File: src/rtl/keypad_pkg.sv
// keypad_pkg: shared types and constants for the 4x4 keypad scanner.
//   kp_state_t    - scanner FSM states
//   lo_idx_t      - result of onehot_lo_idx (valid flag + row index)
//   KEY_MAP       - hex digit for each [row][col] switch position
//   onehot_lo_idx - index of the single low bit of an active-low row pattern
package keypad_pkg;

  typedef enum logic [1:0] {
    SCAN,
    DEBOUNCE,
    HELD,
    RELEASE
  } kp_state_t;

  typedef struct packed {
    logic       valid;
    logic [1:0] idx;
  } lo_idx_t;

  // Keypad legend, indexed [row][col].
  localparam logic [3:0] KEY_MAP [4][4] = '{
    '{4'h1, 4'h2, 4'h3, 4'hA},
    '{4'h4, 4'h5, 4'h6, 4'hB},
    '{4'h7, 4'h8, 4'h9, 4'hC},
    '{4'hE, 4'h0, 4'hF, 4'hD}
  };

  // Zero or several low rows is not a single key, so valid stays 0.
  function automatic lo_idx_t onehot_lo_idx(input logic [3:0] v);
    lo_idx_t r;
    r = '{valid: 1'b0, idx: 2'd0};
    case (v)
      4'b1110: r = '{valid: 1'b1, idx: 2'd0};
      4'b1101: r = '{valid: 1'b1, idx: 2'd1};
      4'b1011: r = '{valid: 1'b1, idx: 2'd2};
      4'b0111: r = '{valid: 1'b1, idx: 2'd3};
      default: r = '{valid: 1'b0, idx: 2'd0};
    endcase
    return r;
  endfunction

endpackage

File: src/rtl/keypad_scanner_sync2.sv
// sync2: two-flop synchronizer for asynchronous inputs.
//   clk   - destination clock
//   rst_n - asynchronous active-low reset, loads RST_VAL into both flops
//   d     - asynchronous input bus
//   q     - synchronized output (2 cycles of latency)
module sync2 #(
  parameter int               WIDTH   = 1,
  parameter logic [WIDTH-1:0] RST_VAL = '0
) (
  input  logic             clk,
  input  logic             rst_n,
  input  logic [WIDTH-1:0] d,
  output logic [WIDTH-1:0] q
);

  logic [WIDTH-1:0] meta_q;
  logic [WIDTH-1:0] sync_q;

  always_ff @(posedge clk or negedge rst_n) begin
    if (!rst_n) begin
      meta_q <= RST_VAL;
      sync_q <= RST_VAL;
    end else begin
      meta_q <= d;
      sync_q <= meta_q;
    end
  end

  assign q = sync_q;

endmodule

File: src/rtl/keypad_scanner.sv
// keypad_scanner: scans a 4x4 active-low matrix keypad, debounces press and
// release, decodes each accepted press to a hex digit and keeps the two most
// recent digits for the display stage downstream.
//   clk       - system clock
//   reset_n   - asynchronous active-low reset
//   rows      - keypad rows, active-low, asynchronous to clk
//   cols      - column drive, active-low, exactly one bit low
//   key       - digit of the last accepted press
//   key_valid - one-cycle pulse when key/s0/s1 update
//   s0, s1    - newest and previous digit
// Build option: define KEYPAD_REPEAT_EN to re-emit a held key every
// REPEAT_CYCLES cycles.
module keypad_scanner
  import keypad_pkg::*;
#(
  parameter int SCAN_DIV        = 50000,
  parameter int DEBOUNCE_CYCLES = 100000,
  parameter int REPEAT_CYCLES   = 25000000
) (
  input  logic       clk,
  input  logic       reset_n,
  input  logic [3:0] rows,
  output logic [3:0] cols,
  output logic [3:0] key,
  output logic       key_valid,
  output logic [3:0] s0,
  output logic [3:0] s1
);

  localparam int SW = (SCAN_DIV > 1) ? $clog2(SCAN_DIV) : 1;
  localparam int DW = (DEBOUNCE_CYCLES > 1) ? $clog2(DEBOUNCE_CYCLES) : 1;
  localparam logic [SW-1:0] SCAN_LAST = SW'(SCAN_DIV - 1);
  localparam logic [DW-1:0] DB_LAST   = DW'(DEBOUNCE_CYCLES - 1);

  logic [3:0] rs;

  sync2 #(.WIDTH(4), .RST_VAL(4'hF)) u_rows_sync (
    .clk   (clk),
    .rst_n (reset_n),
    .d     (rows),
    .q     (rs)
  );

  kp_state_t     state_q,     state_d;
  logic [1:0]    col_idx_q,   col_idx_d;
  logic [SW-1:0] scan_cnt_q,  scan_cnt_d;
  logic [DW-1:0] db_cnt_q,    db_cnt_d;
  logic [3:0]    row_pat_q,   row_pat_d;
  logic [1:0]    row_idx_q,   row_idx_d;
  logic [3:0]    key_q,       key_d;
  logic          key_valid_q, key_valid_d;
  logic [3:0]    s0_q,        s0_d;
  logic [3:0]    s1_q,        s1_d;
  logic          emit;
  lo_idx_t       hit;

`ifdef KEYPAD_REPEAT_EN
  localparam int RW = (REPEAT_CYCLES > 1) ? $clog2(REPEAT_CYCLES) : 1;
  localparam logic [RW-1:0] REP_LAST = RW'(REPEAT_CYCLES - 1);
  logic [RW-1:0] rep_cnt_q, rep_cnt_d;
`endif

  always_comb begin
    // NOTE: every signal gets its default before the case so no path leaves it unassigned (no latch).
    state_d     = state_q;
    col_idx_d   = col_idx_q;
    scan_cnt_d  = scan_cnt_q;
    db_cnt_d    = db_cnt_q;
    row_pat_d   = row_pat_q;
    row_idx_d   = row_idx_q;
    key_d       = key_q;
    s0_d        = s0_q;
    s1_d        = s1_q;
    key_valid_d = 1'b0;
    emit        = 1'b0;
    hit         = onehot_lo_idx(rs);
`ifdef KEYPAD_REPEAT_EN
    rep_cnt_d   = rep_cnt_q;
`endif

    case (state_q)
      SCAN: begin
        if (scan_cnt_q == SCAN_LAST) begin
          scan_cnt_d = '0;
          if (hit.valid) begin
            // Column stays parked on the pressed key while it is debounced.
            row_pat_d = rs;
            row_idx_d = hit.idx;
            db_cnt_d  = '0;
            state_d   = DEBOUNCE;
          end else begin
            col_idx_d = col_idx_q + 2'd1;
          end
        end else begin
          scan_cnt_d = scan_cnt_q + 1'b1;
        end
      end

      DEBOUNCE: begin
        if (rs != row_pat_q) begin
          db_cnt_d  = '0;
          col_idx_d = col_idx_q + 2'd1;
          state_d   = SCAN;
        end else if (db_cnt_q == DB_LAST) begin
          db_cnt_d = '0;
          emit     = 1'b1;
          state_d  = HELD;
        end else begin
          db_cnt_d = db_cnt_q + 1'b1;
        end
      end

      HELD: begin
        // Any other key pressed now just keeps us here until all rows are high.
        if (rs == 4'hF) begin
          db_cnt_d = '0;
          state_d  = RELEASE;
        end
`ifdef KEYPAD_REPEAT_EN
        else if (rep_cnt_q == REP_LAST) begin
          rep_cnt_d = '0;
          emit      = 1'b1;
        end else begin
          rep_cnt_d = rep_cnt_q + 1'b1;
        end
`endif
      end

      RELEASE: begin
        if (rs != 4'hF) begin
          db_cnt_d = '0;
          state_d  = HELD;
        end else if (db_cnt_q == DB_LAST) begin
          db_cnt_d  = '0;
          col_idx_d = col_idx_q + 2'd1;
          state_d   = SCAN;
        end else begin
          db_cnt_d = db_cnt_q + 1'b1;
        end
      end

      default: state_d = SCAN;
    endcase

    if (emit) begin
      key_d       = KEY_MAP[row_idx_q][col_idx_q];
      s1_d        = s0_q;
      s0_d        = key_d;
      key_valid_d = 1'b1;
    end

`ifdef KEYPAD_REPEAT_EN
    // Held at zero outside HELD, so entering HELD always starts a fresh interval.
    if (state_d != HELD) rep_cnt_d = '0;
`endif
  end

  // NOTE: sequential state uses non-blocking assignments so every flop samples pre-edge values.
  always_ff @(posedge clk or negedge reset_n) begin
    if (!reset_n) begin
      state_q     <= SCAN;
      col_idx_q   <= 2'd0;
      scan_cnt_q  <= '0;
      db_cnt_q    <= '0;
      row_pat_q   <= 4'hF;
      row_idx_q   <= 2'd0;
      key_q       <= 4'h0;
      key_valid_q <= 1'b0;
      s0_q        <= 4'h0;
      s1_q        <= 4'h0;
`ifdef KEYPAD_REPEAT_EN
      rep_cnt_q   <= '0;
`endif
    end else begin
      state_q     <= state_d;
      col_idx_q   <= col_idx_d;
      scan_cnt_q  <= scan_cnt_d;
      db_cnt_q    <= db_cnt_d;
      row_pat_q   <= row_pat_d;
      row_idx_q   <= row_idx_d;
      key_q       <= key_d;
      key_valid_q <= key_valid_d;
      s0_q        <= s0_d;
      s1_q        <= s1_d;
`ifdef KEYPAD_REPEAT_EN
      rep_cnt_q   <= rep_cnt_d;
`endif
    end
  end

  assign cols      = ~(4'b0001 << col_idx_q);
  assign key       = key_q;
  assign key_valid = key_valid_q;
  assign s0        = s0_q;
  assign s1        = s1_q;

endmodule

File: config.mk
export PLATFORM = ihp-sg13g2
export DESIGN_NAME = keypad_scanner
export DESIGN_NICKNAME = d
export VERILOG_FILES = /design/src/rtl/keypad_pkg.sv /design/src/rtl/keypad_scanner_sync2.sv /design/src/rtl/keypad_scanner.sv
export SDC_FILE = /design/constraint.sdc
export NUM_CORES = 1
export LEC_CHECK = 0
export ABC_AREA = 1
export ABC_CLOCK_PERIOD_IN_PS = 1700
export BUFFER_PORTS_ARGS = -buffer_cell sg13g2_buf_2
export CAP_MARGIN = 25
export CORE_ASPECT_RATIO = 1.5
export CORE_MARGIN = 22
export CORE_UTILIZATION = 45
export CTS_CLUSTER_DIAMETER = 200
export DETAILED_ROUTE_END_ITERATION = 8
export PLACE_DENSITY = 0.72
export SYNTH_ARGS = -nofsm -noshare
export SYNTH_HDL_FRONTEND = slang
export SYNTH_HIERARCHICAL = 1
export SYNTH_SLANG_ARGS = --single-unit
File: constraint.sdc
create_clock -name clk -period 1.7 [get_ports clk]
set_input_delay 0.34 -clock clk [delete_from_list [all_inputs] [get_ports clk]]
set_output_delay 0.34 -clock clk [all_outputs]
set_load 0.005 [all_outputs]
==> results of run 1 <==
how the worst max path moves through the flow:
stage	startpoint	end	slack (ns)	cells after the start
final	db_cnt_q[0]	db_cnt_q[10]	0.27	9
after global routing	scan_cnt_q[0]	db_cnt_q[10]	0.11	9
after CTS	scan_cnt_q[0]	col_idx_q[0]	0.27	7
after detailed placement	scan_cnt_q[0]	col_idx_q[0]	0.27	7
after global placement	db_cnt_q[0]	col_idx_q[0]	0.33	7
after floorplan	db_cnt_q[0]	db_cnt_q[16]	0.48	9
through the flow:
step	hold WS, ns	setup WS (ns)	std cells
after floorplan	0.184	0.484	330
after global placement	0.184	0.328	362
after detailed placement	0.184	0.270	362
after CTS	0.101	0.267	383
after global routing	0.0768	0.105	383
final	0.116	0.266	383
per-layer routing:
| layer | up-vias | share of wire |
|---|---|---|
| Metal1 | 1223 | - |
| Metal2 | 984 | 0.60 |
| Metal3 | 53 | 0.36 |
| Metal4 | 0 | 0.040 |
| Metal5 | - | 0 |
layout by cell type, fill, tap and decap left out, drive strengths merged:
cell type,n
inv,53
a22oi,4
nand4,8
and2,1
buf,57
xor2,5
nand2b,4
or2,1
a21oi,14
nor4,1
mux2,5
nor2b,5
nand3,20
nand2,60
nor2,33
and3,3
dfrbpq,60
nor3,10
xnor2,8
a21o,1
o21ai,30
registers in the layout (all words and copies together), names as in the netlist, 2 cells and up:
signal / cells
col_idx_q: 2
db_cnt_q: 17
row_idx_q: 2
row_pat_q: 4
s0: 4
s1: 4
scan_cnt_q: 16
state_q: 2
u_rows_sync/meta_q: 4
u_rows_sync/q: 4
report_power, final:
part	total [mW]	switching, mW	internal, mW
registers	1.90	0.00145	1.90
logic	0.0441	0.0317	0.0123
clock network	1.11	0.394	0.714
worst max-delay path, delay by kind of cell, from the launching register on:
family,cells,cell delay (ns)
simple gates,6,0.82
flops,1,0.23
compound gates,2,0.20
buf+inv,1,0.07
area by class of cell:
class,instances,area (µm²)
Fill cell,634,5390
Sequential cell,60,2940
Multi-Input combinational cell,213,1990
Clock buffer,17,392
Timing Repair Buffer,40,330
Inverter,49,283
Clock inverter,4,21.8
cells by family (layout without fill, tap and decap cells):
logic type	after synthesis	count (layout)	share of synthesized area
AO/OA/AOI/OAI	49	49	0.0862
flip-flops	60	60	0.557
AND/OR/NAND/NOR	146	146	0.238
XOR/XNOR	13	13	0.0357
buffers and inverters	57	110	0.0660
multiplexers	5	5	0.0172
==> impl_metrics.ini, run 1 <==
[detailed_routing]
first_iter_violations = 116
first_pass_iters = 4
drtAntennaViolNets = 0
route.metal3.wl_mm = 2.92
vias = 2260
dr_wl_metal4_um = 322
routed_wl_mm = 8.00
drc_errors = 0
route.layer.metal2.wl_mm = 4.76
via_per_inst = 5.90
wl_per_cell_um = 20.9

[pwr]
powerDensity_nw_per_um2 = 513
leakagePower_nw = 366
p_total_mw = 3.06
ir_worst_vdd_mv = 4.80

[synthesis]
yosysMostFrequentCell = dfrbpq_1
synth_top_flop_cell = dfrbpq_1
seq_area_frac_synth = 0.557
ys_warn_count = 4
synthesis.nets = 336
yosys.area.top_type = dfrbpq_1
ys_types = 28
synth_area_leaders = dfrbpq_1 56%, nand2_1 7.6%, o21ai_1 5.2%
synth_top_area_frac = 0.557
synthTopCellsByCount = 60 x dfrbpq_1, 55 x nand2_1, 40 x inv_1
synth_area_um2 = 5280
ys_seq_elements = 60
syn_avg_cell_area_um2 = 16.0
syn-instance-count = 330

[timing]
report.final.slew_viol_count = 0
finClkSkew_ns = 0.00316
setup-tns-final_ns = 0
timing.final.crit_share = 0.843
setup_viol = 0
maxSlewHeadroom = 0.835
worst_slew_pin_slew_ns = 0.413
period_needed_ns = 1.43
final_hold_viol_count = 0
rsz0062_at_grt = no
drv_fanout = 1
clock.fmax_ghz = 0.698

[setup_path]
crit_type = register to register
r2r_cells = 9
path_cells = nand2_2 -> nor3_2 -> inv_1 -> nor2_1 -> nand2_1 -> nor2_1 -> nand4_1 -> o21ai_1 -> a21oi_1
arrival_ns = 1.64
critical_path.max_stage_delay_ns = 0.24
cp-start-kind = register
r2r-start = db_cnt_q[0]
r2r_slack_ns = 0.27
crit_fanout = 5
crit_path_end_kind = register
cpMostUsedCell = nor2_1
slowest_stage = nand4_1
cp.required_ns = 1.91
r2r-end = db_cnt_q[10]

[job]
cap_violations = 0

[min_path]
min_from = rows[0]
holdPathEnd = u_rows_sync/meta_q[0]
hp-class = input port to register
min_path_cells = 2

[cts]
tritoncts = built
cts-buffers-inserted = 17
post_cts_resize_count = 0
cts_setup_buffers = 0
hold_buffers = 0
ctsLongestPathBuffers = 2
cts-htree-levels = 4
clock-sinks = 60
path_clk_slew_ns = 0.03
clk_latency_ns = 0.33
ctsRootBufferMaster = buf_4

[floorplanning]
row_count = 34
num_io_pins = 23
core_area_um2 = 11400
taps = 0
dieHeight_um = 177
die_area_um2 = 23400
start_util = 0.465
dieWidth_um = 132

[global_routing]
grt-ovfl-total = 0
antenna_found_initial = 0
use_metal4 = 0
metal2_usage = 0.145
grt_util_metal3 = 0.0664
gr-usage-all-layers = 0.0505
busiest_layer = Metal2
grt_pass1_vias = 2163
grt_max_degree = 17
grt_pass1_wl_mm = 13.0

[place]
port-buffer-count = 22
placed_cell_area_um2 = 5540
place_congestion = 0.493
hpwl_mm = 6.08

[layout]
num_antenna_cells = 0
area_delta_synth_final_pct = 12.9
design_area_um2 = 5960
fin_nets = 387
fin_util = 0.525
drive_above_1_share = 0.170

[outcome]
failed_checks = max-fanout violations
status = finished with violations
Note: power is estimated with default switching activity, not from simulation.
==> run 2, diff against run 1 <==
--- a/config.mk
+++ b/config.mk
@@ -6,7 +6,7 @@
 export NUM_CORES = 1
 export LEC_CHECK = 0
 export ABC_AREA = 1
-export ABC_CLOCK_PERIOD_IN_PS = 1700
+export ABC_CLOCK_PERIOD_IN_PS = 1400
 export BUFFER_PORTS_ARGS = -buffer_cell sg13g2_buf_2
 export CAP_MARGIN = 25
 export CORE_ASPECT_RATIO = 1.5
==> constraint.sdc (replaced) <==
create_clock -name clk -period 1.4 [get_ports clk]
set_input_delay 0.28 -clock clk [delete_from_list [all_inputs] [get_ports clk]]
set_output_delay 0.28 -clock clk [all_outputs]
set_load 0.005 [all_outputs]
==> impl_metrics.ini, run 2 (synthesized netlist as in run 1, its figures left out) <==
[layout]
largest_reg_flops = 17
final_cell_mix = 57 x dfrbpq_1, 50 x nand2_1, 43 x inv_1
fin_nets = 410
num_antenna_cells = 0
design_area_um2 = 6180
largestRegisters = db_cnt_q: 17 flops, scan_cnt_q: 16 flops
n_fill_cell = 643
final_common_cell = dfrbpq_1
drive_above_1_share = 0.209
area_delta_synth_final_pct = 17.1
registers.top_by_ff_count = db_cnt_q

[detailed_routing]
wl_per_cell_um = 20.6
route.metal3.wl_mm = 2.99
drc_errors = 0
route.layer.metal2.wl_mm = 5.04
first_iter_violations = 146
routed_wl_mm = 8.35
dr_wl_metal4_um = 318
via_per_inst = 5.74
vias = 2330
first_pass_iters = 4
drtAntennaViolNets = 0

[setup_path]
crit_path_end_kind = register
crit_family = simple AND/OR/NAND/NOR gates
crit_buf_inv = 1
path_cells = nand2_2 -> nor3_2 -> nand2_2 -> nor2_2 -> nand3_1 -> nor2_2 -> nand4_1 -> buf_2 -> nor2_1 -> nor2_1 -> nor2_1
cp-start-kind = register
arrival_ns = 1.54
cp.required_ns = 1.61
r2r-start = scan_cnt_q[0]
r2r_slack_ns = 0.07
r2r-end = scan_cnt_q[15]
critical_path.max_stage_delay_ns = 0.21
cpMostUsedCell = nor2_1
crit_type = register to register
r2r_cells = 11
slowest_stage = dfrbpq_2
crit_fanout = 4

[min_path]
min_path_cells = 2
holdPathEnd = u_rows_sync/meta_q[3]
min_from = rows[3]
hp-class = input port to register

[timing]
setup-tns-final_ns = 0
finClkSkew_ns = 0.00353
period_needed_ns = 1.33
report.final.slew_viol_count = 0
drv_fanout = 1
setup_viol = 0
worst_slew_pin_slew_ns = 0.243
timing.final.crit_share = 0.949
clock.fmax_ghz = 0.752
maxSlewHeadroom = 0.903
final_hold_viol_count = 0
rsz0062_at_grt = yes

[floorplanning]
num_io_pins = 23
start_util = 0.465
taps = 0
row_count = 34
core_area_um2 = 11400
dieHeight_um = 177
die_area_um2 = 23400
dieWidth_um = 132

[outcome]
failed_checks = max-fanout violations
status = finished with violations

[pwr]
leakagePower_nw = 352
ir_worst_vdd_mv = 6.45
powerDensity_nw_per_um2 = 603

[cts]
clock-sinks = 60
path_clk_slew_ns = 0.03
ctsLongestPathBuffers = 2
cts-htree-levels = 4
ctsRootBufferMaster = buf_4
tritoncts = built
hold_buffers = 0
cts-buffers-inserted = 17
clk_latency_ns = 0.33

[global_routing]
grt_pass1_wl_mm = 13.5
grt-ovfl-total = 0
gr-usage-all-layers = 0.0529
grt_max_degree = 17
grt_pass1_vias = 2228
antenna_found_initial = 0

[place]
placed_cell_area_um2 = 5630
hpwl_mm = 6.12
port-buffer-count = 22
place_congestion = 0.499

[job]
cap_violations = 0
-- run 2: power breakdown --
part	total [mW]	internal (mW)	switching (mW)
Combinational	0.0571	0.0177	0.0393
Sequential	2.31	2.31	0.00166
Clock	1.36	0.868	0.488
-- run 2: stage by stage --
stage	power (mW)	cells	utilization	setup slack [ns]	hold slack, ns
final	3.73	406	0.545	0.0708	0.0511
after detailed placement	2.39	372	0.496	0.00177	0.186
after global placement	2.39	372	0.496	0.0531	0.184
after global routing	3.84	406	0.545	-0.0385	0.0108
after CTS	3.75	393	0.532	0.0119	0.0379
after floorplan	2.35	330	-	0.184	0.184
-- run 2: worst register-to-register path, stage by stage (launching register included) --
cell,delay (ns)
dfrbpq_2,0.21
nand2_2,0.07
nor3_2,0.12
nand2_2,0.09
nor2_2,0.08
nand3_1,0.12
nor2_2,0.12
nand4_1,0.12
buf_2,0.11
nor2_1,0.06
nor2_1,0.04
nor2_1,0.06
-- run 2: area by class of cell --
cell class | count | area, µm² | area share
clock inverters | 4 | 21.8 | 0.00352
inverters | 49 | 285 | 0.0461
clock buffers | 17 | 392 | 0.0634
repair buffers | 63 | 512 | 0.0827
multi-input cells | 213 | 2030 | 0.328
flip-flops and latches | 60 | 2940 | 0.476
-- run 2: repair_timing --
action	4_1_cts	5_1_grt
pin swaps	0	6
endpoints found under the setup margin	2	21
gates resized for setup	1	12
endpoints found under the hold margin	0	0
setup buffers	0	13
-- run 2: worst max-delay path by stage --
stage               cells past startpoint     startpoint  slack (ns)        endpoint
finish                                 11  scan_cnt_q[0]        0.07  scan_cnt_q[15]
global route                           11  scan_cnt_q[0]       -0.04  scan_cnt_q[15]
CTS                                     9  scan_cnt_q[0]        0.01    db_cnt_q[10]
detailed placement                      9  scan_cnt_q[0]       0.002     db_cnt_q[9]
global placement                       10  scan_cnt_q[0]        0.05     db_cnt_q[6]
floorplan                               9    db_cnt_q[0]        0.18    db_cnt_q[16]
-- run 2: routing by layer --
| metal | global-route usage | share of wire | vias up |
|---|---|---|---|
| Metal3 | 0.0699 | 0.36 | 62 |
| Metal1 | - | - | 1265 |
| Metal5 | 0 | 0 | - |
| Metal2 | 0.152 | 0.60 | 1003 |
| Metal4 | 0 | 0.038 | 0 |
==> run 3, diff against run 2 <==
--- a/config.mk
+++ b/config.mk
@@ -10,10 +10,10 @@
 export BUFFER_PORTS_ARGS = -buffer_cell sg13g2_buf_2
 export CAP_MARGIN = 25
 export CORE_ASPECT_RATIO = 1.5
-export CORE_MARGIN = 22
 export CORE_UTILIZATION = 45
 export CTS_CLUSTER_DIAMETER = 200
 export DETAILED_ROUTE_END_ITERATION = 8
+export GPL_TIMING_DRIVEN = 0
 export PLACE_DENSITY = 0.72
 export SYNTH_ARGS = -nofsm -noshare
 export SYNTH_HDL_FRONTEND = slang
==> impl_metrics.ini, run 3 (synthesized netlist as in run 1, its figures left out) <==
[job]
cap_violations = 0

[timing]
drv_fanout = 1
final_hold_viol_count = 0
period_needed_ns = 1.32
timing.final.crit_share = 0.939
fin_ws_ns = 0.0849
clock.fmax_ghz = 0.760
finClkSkew_ns = 0.00453
report.final.slew_viol_count = 0
maxSlewHeadroom = 0.907
worst_slew_pin_slew_ns = 0.233
setup_viol = 0

[global_routing]
gr-usage-all-layers = 0.0596
grt-ovfl-total = 0
grt_pass1_vias = 2250
grt_pass1_wl_mm = 13.6
grt_max_degree = 17
antenna_found_initial = 0

[layout]
largest_reg_flops = 17
fin_nets = 412
num_antenna_cells = 0
final_common_cell = dfrbpq_1
registers.top_by_ff_count = db_cnt_q
final_cell_mix = 56 x dfrbpq_1, 50 x nand2_1, 44 x inv_1
drive_above_1_share = 0.223
largestRegisters = db_cnt_q: 17 flops, scan_cnt_q: 16 flops
area_delta_synth_final_pct = 18.9

[setup_path]
critical_path.max_stage_delay_ns = 0.20
arrival_ns = 1.52
r2r-start = db_cnt_q[1]
crit_path_end_kind = register
cp-start-kind = register
crit_type = register to register
crit_fanout = 4
r2r_cells = 9
slowest_stage = dfrbpq_2
startpoint = db_cnt_q[1]
cp.required_ns = 1.61
path_cells = nand2_2 -> nor3_2 -> nand4_1 -> nor3_2 -> nand3_1 -> nor2b_2 -> nand2_2 -> nand2b_2 -> nor2b_2

[cts]
path_clk_slew_ns = 0.03
cts-htree-levels = 4
hold_buffers = 0
clock-sinks = 60
tritoncts = built
ctsRootBufferMaster = buf_4
ctsLongestPathBuffers = 2
cts-buffers-inserted = 17
clk_latency_ns = 0.33

[min_path]
hp-class = input port to register
min_path_cells = 2
min_from = rows[1]

[detailed_routing]
routed_wl_mm = 8.38
drtAntennaViolNets = 0
wl_per_cell_um = 20.5
drc_errors = 0
dr_wl_metal4_um = 447
route.metal3.wl_mm = 3.10
first_pass_iters = 4
route.layer.metal2.wl_mm = 4.82
first_iter_violations = 209
vias = 2387
via_per_inst = 5.85

[floorplanning]
dieHeight_um = 168
dieWidth_um = 123
start_util = 0.468
num_io_pins = 23
core_area_um2 = 11300
row_count = 34
taps = 0
die_area_um2 = 20700

[place]
port-buffer-count = 22
dp_worst_setup_slack_ns = -0.203
place_congestion = 0.470
hpwl_mm = 5.95

[pwr]
p_total_mw = 3.72
ir_worst_vdd_mv = 10.8
powerDensity_nw_per_um2 = 592
leakagePower_nw = 348

[outcome]
status = finished with violations
failed_checks = max-fanout violations
run 3: cell types whose count changed in the layout (fill, tap and decap cells not counted), sizes merged:
cell  previous run  this run
buf             80        82
run 3: final timing paths:
kind	slack, ns	end
min reg2reg	0.19	u_rows_sync/q[2]
max in group asynchronous	0.52	db_cnt_q[10]
min in group asynchronous	0.30	s1[2]
max reg2reg	0.08	db_cnt_q[16]
min	0.05	u_rows_sync/meta_q[1]
max	0.08	db_cnt_q[16]
run 3: worst max-delay path: cells and delay by family, from the launching register on:
kind,cells,cell delay (ns)
DFF,1,0.20
and+or+nand+nor,9,0.99
run 3: repair_timing:
action                     4_1_cts  5_1_grt
pin swaps                        6       14
gates cloned                     0        0
setup buffers                    7       14
gates resized for setup          5       25
setup endpoints to repair       15       33
run 3: final cells by class:
cell class,count,area [µm²]
plain buffers,8,67.1
clock buffers,17,392
clock inverters,4,21.8
fillers,625,5010
inverters,49,283
multi-input cells,213,2060
flip-flops and latches,60,2950
repair buffers,57,510
run 3: metal layers:
| layer | up-vias | global-route usage | part of all wire |
|---|---|---|---|
| Metal5 | - | 0 | 0.0011 |
| Metal3 | 65 | 0.0789 | 0.37 |
| Metal2 | 1054 | 0.172 | 0.58 |
| Metal4 | 3 | 0 | 0.053 |
| Metal1 | 1265 | - | - |
run 3: report_power, final:
part | switching (mW) | internal [mW] | total, mW
registers | 0.00169 | 2.31 | 2.31
logic | 0.0411 | 0.0165 | 0.0577
clock network | 0.481 | 0.868 | 1.35
total | 0.524 | 3.20 | 3.72
run 3: per-stage QoR:
step            util  hold slack, ns  instances  setup TNS, ns  cell area, µm²
2_1_floorplan      -           0.184        330              0            5280
3_3_place_gp   0.485           0.184        352        -0.0320            5480
3_5_place_dp   0.494           0.184        366          -1.50            5580
4_1_cts        0.538          0.0394        394              0            6070
5_1_grt        0.556          0.0223        408        -0.0224            6280
6_report       0.556          0.0535        408              0            6280
